**config.mk**
```make
export PLATFORM = asap7
export DESIGN_NAME = full_adder
export DESIGN_NICKNAME = d
export VERILOG_FILES = /design/src/rtl/full_adder.sv
export SDC_FILE = /design/constraint.sdc
export NUM_CORES = 1
export LEC_CHECK = 0
export BUFFER_PORTS_ARGS = -buffer_cell BUFx2_ASAP7_75t_R
export CORE_AREA = 1 1 5.1 5.3
export CORNER = BC
export DETAILED_ROUTE_END_ITERATION = 12
export DIE_AREA = 0 0 6.1 6.3
export GPL_TIMING_DRIVEN = 0
export PLACE_DENSITY = 0.53
export SYNTH_ARGS = -nofsm -noshare
export SYNTH_HDL_FRONTEND = slang
export SYNTH_SLANG_ARGS = --single-unit
```
**constraint.sdc**
```tcl
# times in ps, capacitances in fF
create_clock -name clk -period 220 [get_ports clk]
set_input_delay 55 -clock clk [delete_from_list [all_inputs] [get_ports clk]]
set_output_delay 55 -clock clk [all_outputs]
set_load 3 [all_outputs]
```
**src/rtl/full_adder.sv**
```systemverilog
// Single-bit full adder: zero-latency combinational sum/carry, plus a
// registered result stage and a bit-serial mode that keeps the carry in an
// internal register so multi-bit operands can be added LSB-first.
//
// Ports:
//   clk, rst_n   rising-edge clock, asynchronous active-low reset
//   a, b, cin    operand bits and external carry-in
//   s, cout      combinational sum / carry-out (independent of clk/rst_n/en)
//   en           clock enable for every register
//   ser_mode     1 = registered add takes its carry-in from carry_q
//   clr          synchronous carry clear; marks the current bit as the LSB
//   s_q, cout_q  registered sum / carry-out
//   carry_q      serial carry register
//   valid_q      registered outputs hold a result computed since reset
module full_adder #(
  parameter logic CARRY_INIT = 1'b0
) (
  input  logic clk,
  input  logic rst_n,
  input  logic a,
  input  logic b,
  input  logic cin,
  output logic s,
  output logic cout,
  input  logic en,
  input  logic ser_mode,
  input  logic clr,
  output logic s_q,
  output logic cout_q,
  output logic carry_q,
  output logic valid_q
);

  logic ci_eff;
  logic ci_reg;
  logic s_nxt;
  logic co_nxt;
  logic s_d;
  logic cout_d;
  logic carry_d;
  logic valid_d;

  // Purely combinational adder on the external carry-in.
  always_comb begin
    s    = a ^ b ^ cin;
    cout = (a & b) | (a & cin) | (b & cin);
  end

  // Next-state for the registered/serial stage.
  always_comb begin
    s_d     = s_q;
    cout_d  = cout_q;
    carry_d = carry_q;
    valid_d = valid_q;

    ci_eff = ser_mode ? carry_q : cin;
    // A clear in serial mode starts a new word, so the stale carry is replaced.
    ci_reg = (clr && ser_mode) ? CARRY_INIT : ci_eff;
    s_nxt  = a ^ b ^ ci_reg;
    co_nxt = (a & b) | (a & ci_reg) | (b & ci_reg);

    if (en) begin
      s_d     = s_nxt;
      cout_d  = co_nxt;
      valid_d = 1'b1;
      if (clr) begin
        carry_d = CARRY_INIT;
        if (ser_mode) begin
          carry_d = co_nxt;
        end
      end else if (ser_mode) begin
        carry_d = co_nxt;
      end
    end
  end

  // Result and carry registers.
  always_ff @(posedge clk or negedge rst_n) begin
    if (!rst_n) begin
      s_q     <= 1'b0;
      cout_q  <= 1'b0;
      carry_q <= CARRY_INIT;
      valid_q <= 1'b0;
    end else begin
      s_q     <= s_d;
      cout_q  <= cout_d;
      carry_q <= carry_d;
      valid_q <= valid_d;
    end
  end

endmodule

```
Word-level counts from Yosys, hierarchy flattened. Index checks and enable logic that the tools add are counted. Widths: inputs -> output; s select.

Bits in writable memories: 0. Memories: 0. Input port bits: 8. Bits in registers: 4. Output and inout bits: 6. Word-level logic and storage cells: 24. ROM bits: 0. Latch bits: 0.

Reduce and logical (&&, ||, !) cells: 3. Eq/ne operators: 0. Divide/modulo/power cells: 0. Shifts and indexed selects: 0. Multipliers: 0. Add/sub/neg operators: 0. Muxes and demuxes: 5. $lt $le $gt $ge: 0. Bitwise operators: 12.

Operator list (number): $and 1x1->1 (5); $mux 1 (5); $or 1x1->1 (4); $xor 1x1->1 (3); $reduce_and 2->1 (1); $reduce_bool 2->1 (1); $logic_and 1x1->1 (1).

Longest topological paths before layout.
Depth after elaboration: 7. Mapped depth: 6.

Worst setup path before layout. No wires, ideal clock.

Kind: input port to flip-flop. Start: in clr. End: reg s_q. Stages: 6. Arrival: 151.2 ps. Library setup time: 14.7 ps. Buffers on the path: 0. Required time: 205.3 ps. Path slack: 54.2 ps. Cells stage by stage: INVx1 AND3x1 AO21x1 FAx1 NAND2x1 OA21x2.

Word-level cells in the longest chain between the ends: 3.

RTL lines: start: declaration (line 27) `input logic clr,`; $logic_and 1x1->1 (line 58) `ci_reg = (clr && ser_mode) ? CARRY_INIT : ci_eff;`; $mux 1 (line 58); $xor 1x1->1 (line 59) `s_nxt = a ^ b ^ ci_reg;`; end signal: assignment (line 80) `s_q <= 1'b0;`; end signal: assignment (line 85) `s_q <= s_d;`; end: declaration (line 28) `output logic s_q,`.

No other way between the ends. A chain may end at the register's enable or synchronous reset.

Worst setup path after layout.
Start: in b. End: out s.

Word-level cells in the longest chain between the ends: 2.

RTL lines: start: declaration (line 21) `input logic b,`; $xor 1x1->1 (2 in a row) (line 45) `s = a ^ b ^ cin;`; end: declaration (line 23) `output logic s,`.

No other way between the ends.

==> metrics.txt <==
# TYPE chip_impl_metric gauge
chip_impl_info{name="synth_top_area_cell",value="DFFASRHQNx1_ASAP7_75t_R"} 1
chip_impl_info{name="cts_tree",value="built"} 1
chip_impl_metric{name="synth-async-reset-ratio",unit="%"} 100
chip_impl_metric{name="floorplan.die_area",unit="µm²"} 38.4
chip_impl_metric{name="avgSynthCellArea",unit="µm²"} 0.132
chip_impl_metric{name="antenna_cells_inserted",unit=""} 0
chip_impl_metric{name="critPathRequiredTime",unit="ps"} 165
chip_impl_metric{name="hold_viol_final",unit=""} 0
chip_impl_info{name="post_synth_most_frequent_cells",value="8 x INVx1_ASAP7_75t_R, 4 x DFFASRHQNx1_ASAP7_75t_R, 2 x FAx1_ASAP7_75t_R, 2 x NAND2x1_ASAP7_75t_R, 2 x OA21x2_ASAP7_75t_R"} 1
chip_impl_metric{name="finalWirelength",unit="µm"} 61
chip_impl_metric{name="synth-seq-area-share",unit="%"} 44.3
chip_impl_metric{name="setup_tns",unit="ps"} 0
chip_impl_metric{name="routed_via_density",unit=""} 3.41
chip_impl_metric{name="critical_path.max_stage_delay",unit="ps"} 30
chip_impl_metric{name="postSynthRegisterBits",unit=""} 4
chip_impl_metric{name="core_region_area",unit="µm²"} 16.4
chip_impl_metric{name="dpl.hpwl",unit="µm"} 53.7
chip_impl_metric{name="buffer_ports.inserted",unit=""} 12
chip_impl_metric{name="post_route_drc",unit=""} 0
chip_impl_metric{name="syn-instance-count",unit=""} 26
chip_impl_metric{name="grt.total_usage",unit="%"} 2.58
chip_impl_info{name="hold_class",value="input port to asynchronous set/reset pin"} 1
chip_impl_metric{name="achievable-frequency",unit="GHz"} 5.49
chip_impl_metric{name="synthesis_to_finish_area_growth",unit="%"} 61.3
chip_impl_metric{name="drtPass1Iterations",unit=""} 2
chip_impl_info{name="post-synth-top-count-cell",value="INVx1_ASAP7_75t_R"} 1
chip_impl_metric{name="clkLatencyLatePin",unit="ps"} 25
chip_impl_metric{name="floorplan.rows",unit=""} 15
chip_impl_metric{name="synth_largest_type_area_fraction",unit="%"} 44.3
chip_impl_metric{name="timing.final.max_slew_violations",unit=""} 0
chip_impl_metric{name="grt_first_pass_wirelength",unit="µm"} 112
chip_impl_metric{name="drt-m2-wl",unit="µm"} 21
chip_impl_metric{name="globalplace.congestion",unit=""} 0.457
chip_impl_metric{name="first_global_vias",unit=""} 285
chip_impl_metric{name="path_buf_inv",unit=""} 3
chip_impl_metric{name="place_inst",unit=""} 71
chip_impl_metric{name="maximum_vdd_drop",unit="mV"} 1.99
chip_impl_info{name="unrepaired_setup_endpoints_after_global_routing",value="false"} 1
chip_impl_metric{name="p_leak",unit="nW"} 2.52
chip_impl_info{name="result_of_the_run",value="finished clean"} 1
chip_impl_metric{name="grt_overflow",unit=""} 0
chip_impl_metric{name="drt_iter0_markers",unit=""} 2
chip_impl_metric{name="postCtsResizedCells",unit=""} 0
chip_impl_info{name="synth.area.top_cells",value="DFFASRHQNx1_ASAP7_75t_R 44%, FAx1_ASAP7_75t_R 12%, INVx1_ASAP7_75t_R 10%"} 1
chip_impl_metric{name="worst_pin_slew",unit="ps"} 36.9
chip_impl_metric{name="grt_max_degree",unit=""} 8
chip_impl_metric{name="numCtsBuffers",unit=""} 3
chip_impl_info{name="startpoint_class",value="input port"} 1
chip_impl_metric{name="synth-warning-count",unit=""} 1
chip_impl_info{name="timing.critical_path.cells",value="BUFx2 > FAx1 > INVx1 > BUFx2"} 1
chip_impl_metric{name="wl_m4",unit="µm"} 10
chip_impl_info{name="path_common_cell",value="BUFx2_ASAP7_75t_R"} 1
chip_impl_metric{name="final_area",unit="µm²"} 5.53
chip_impl_metric{name="synthDistinctLibCells",unit=""} 13
chip_impl_metric{name="post_route_antenna_net_violation_count",unit=""} 0
chip_impl_metric{name="vias",unit=""} 252
chip_impl_metric{name="postPlaceCellArea",unit="µm²"} 5.31
chip_impl_metric{name="clock_sink_count",unit=""} 4
chip_impl_metric{name="post-route-min-period",unit="ps"} 182
chip_impl_metric{name="worst-endpoint-arrival",unit="ps"} 127
chip_impl_metric{name="final.period_utilization",unit="%"} 82.8
chip_impl_metric{name="post-cts-setup-buffers",unit=""} 0
chip_impl_info{name="yosys_most_used_dff",value="DFFASRHQNx1_ASAP7_75t_R"} 1
chip_impl_metric{name="timing.max_cap.violations",unit=""} 0
chip_impl_metric{name="cts_max_level",unit=""} 1
chip_impl_metric{name="die-height",unit="µm"} 6.30
chip_impl_metric{name="synth_area",unit="µm²"} 3.43
chip_impl_metric{name="layout-drive-gt1-share",unit="%"} 45.5
chip_impl_metric{name="timing.slew.headroom",unit="%"} 88.5
chip_impl_metric{name="routed-wl-m3",unit="µm"} 20
chip_impl_metric{name="power-per-cell-area",unit="nW/µm²"} 15100
chip_impl_info{name="cts-root-buf",value="BUFx2_ASAP7_75t_R"} 1
chip_impl_metric{name="die_width",unit="µm"} 6.10
chip_impl_metric{name="clock_pin_transition_on_the_worst_setup_and_hold_timing_paths",unit="ps"} 7
chip_impl_info{name="cpLargestDelayFamily",value="buffers and inverters"} 1
chip_impl_info{name="critical_path.endpoint_type",value="output port"} 1
chip_impl_metric{name="cp_max_fo",unit=""} 2
chip_impl_metric{name="cts_max_path_buffers",unit=""} 2
chip_impl_metric{name="layout.nets",unit=""} 56
chip_impl_metric{name="starting_density_of_the_core",unit="%"} 20.9
chip_impl_metric{name="finalSetupViolCount",unit=""} 0
chip_impl_info{name="path_class",value="input port to output port"} 1
chip_impl_info{name="critical-path-slowest-cell",value="FAx1_ASAP7_75t_R"} 1
chip_impl_metric{name="wire_per_inst",unit="µm"} 0.824
chip_impl_metric{name="stdcell_count",unit=""} 74
chip_impl_metric{name="skew",unit="ps"} 0.364
chip_impl_metric{name="cts_hold_buffers",unit=""} 0
chip_impl_metric{name="num_io_pins",unit=""} 14
-- cell type report --
type | count | area [µm²]
clock buffers | 3 | 0.219
well taps | 30 | 0.875
multi-input cells | 11 | 1.31
fillers | 91 | 10.9
tie cells | 4 | 0.175
inverters | 9 | 0.408
repair buffers | 12 | 0.875
plain buffers | 1 | 0.146
flip-flops and latches | 4 | 1.52
-- metrics by stage --
stage	worst slack (ps)	total power, W	util, %	hold WS [ps]
5_1_grt	32.4	0.0000877	33.7	23.0
3_3_place_gp	35.3	0.0000552	32.4	49.2
6_report	37.9	0.0000836	33.7	23.9
3_5_place_dp	34.6	0.0000552	32.4	48.3
4_1_cts	37.2	0.0000843	33.7	23.9
2_1_floorplan	54.2	0.0000448	-	38.1
-- path summary, 6_finish.rpt --
check,slack (ps),depth (start not counted),end,startpoint
max,38,4,s,b
min,24,1,cout_q$_DFFE_PN0P_,rst_n
max reg2reg,60,6,s_q$_DFFE_PN0P_,carry_q$_DFFE_PN0P_
min reg2reg,49,2,carry_q$_DFFE_PN0P_,carry_q$_DFFE_PN0P_
max in group asynchronous,186,1,carry_q$_DFFE_PN0P_,rst_n
min in group clk,46,2,cout_q$_DFFE_PN0P_,en
-- where the power goes --
group | switching, W | internal, W | total [W]
clock network | 0.0000110 | 0.0000179 | 0.0000289
logic | 0.0000149 | 0.0000125 | 0.0000274
registers | 0.00000101 | 0.0000263 | 0.0000273
-- per-layer routing --
metal | GRT usage (%) | up-vias | part of all wire (%)
M5 | 3.81 | 0 | 15
M7 | 0 | - | 0
M4 | 1.49 | 11 | 16
M6 | 0 | 0 | 0
M3 | 3.01 | 21 | 33
M2 | 5.06 | 117 | 34
M1 | - | 103 | -
-- flip-flops by register name, summed over array words and instances, names as in the netlist --
signal,flops
carry_q,1
valid_q,1
s_q,1
cout_q,1
-- worst register-to-register path, delay by kind of cell (launching register included) --
kind	cells	stage delay (ps)
flops	1	41
simple gates	2	26
compound gates	2	35
buf+inv	1	8
fa+ha+maj	1	38
-- logic make-up (layout without fill, tap and decap cells) --
family	count (synthesis)	after routing	share of synthesized area, %
other	1	4	1.28
buffers and inverters	10	25	16.2
AO/OA/AOI/OAI	5	5	15.3
AND/OR/NAND/NOR	4	4	11.1
adder cells (fa/ha/maj)	2	2	11.9
flip-flops	4	4	44.3
-- cells in the final DEF (no fill, tap or decap) --
cell type and instances:
INVx2_ASAP7_75t_R 1, INVx1_ASAP7_75t_R 8, OR2x4_ASAP7_75t_R 1, OAI21x1_ASAP7_75t_R 1, AO32x1_ASAP7_75t_R 1, BUFx6f_ASAP7_75t_R 1
DFFASRHQNx1_ASAP7_75t_R 4, AND3x1_ASAP7_75t_R 1, OA21x2_ASAP7_75t_R 2, AO21x1_ASAP7_75t_R 1, NAND2x1_ASAP7_75t_R 2, BUFx2_ASAP7_75t_R 15
FAx1_ASAP7_75t_R 2, TIEHIx1_ASAP7_75t_R 4
No activity file was read; power rests on OpenSTA's default activity.
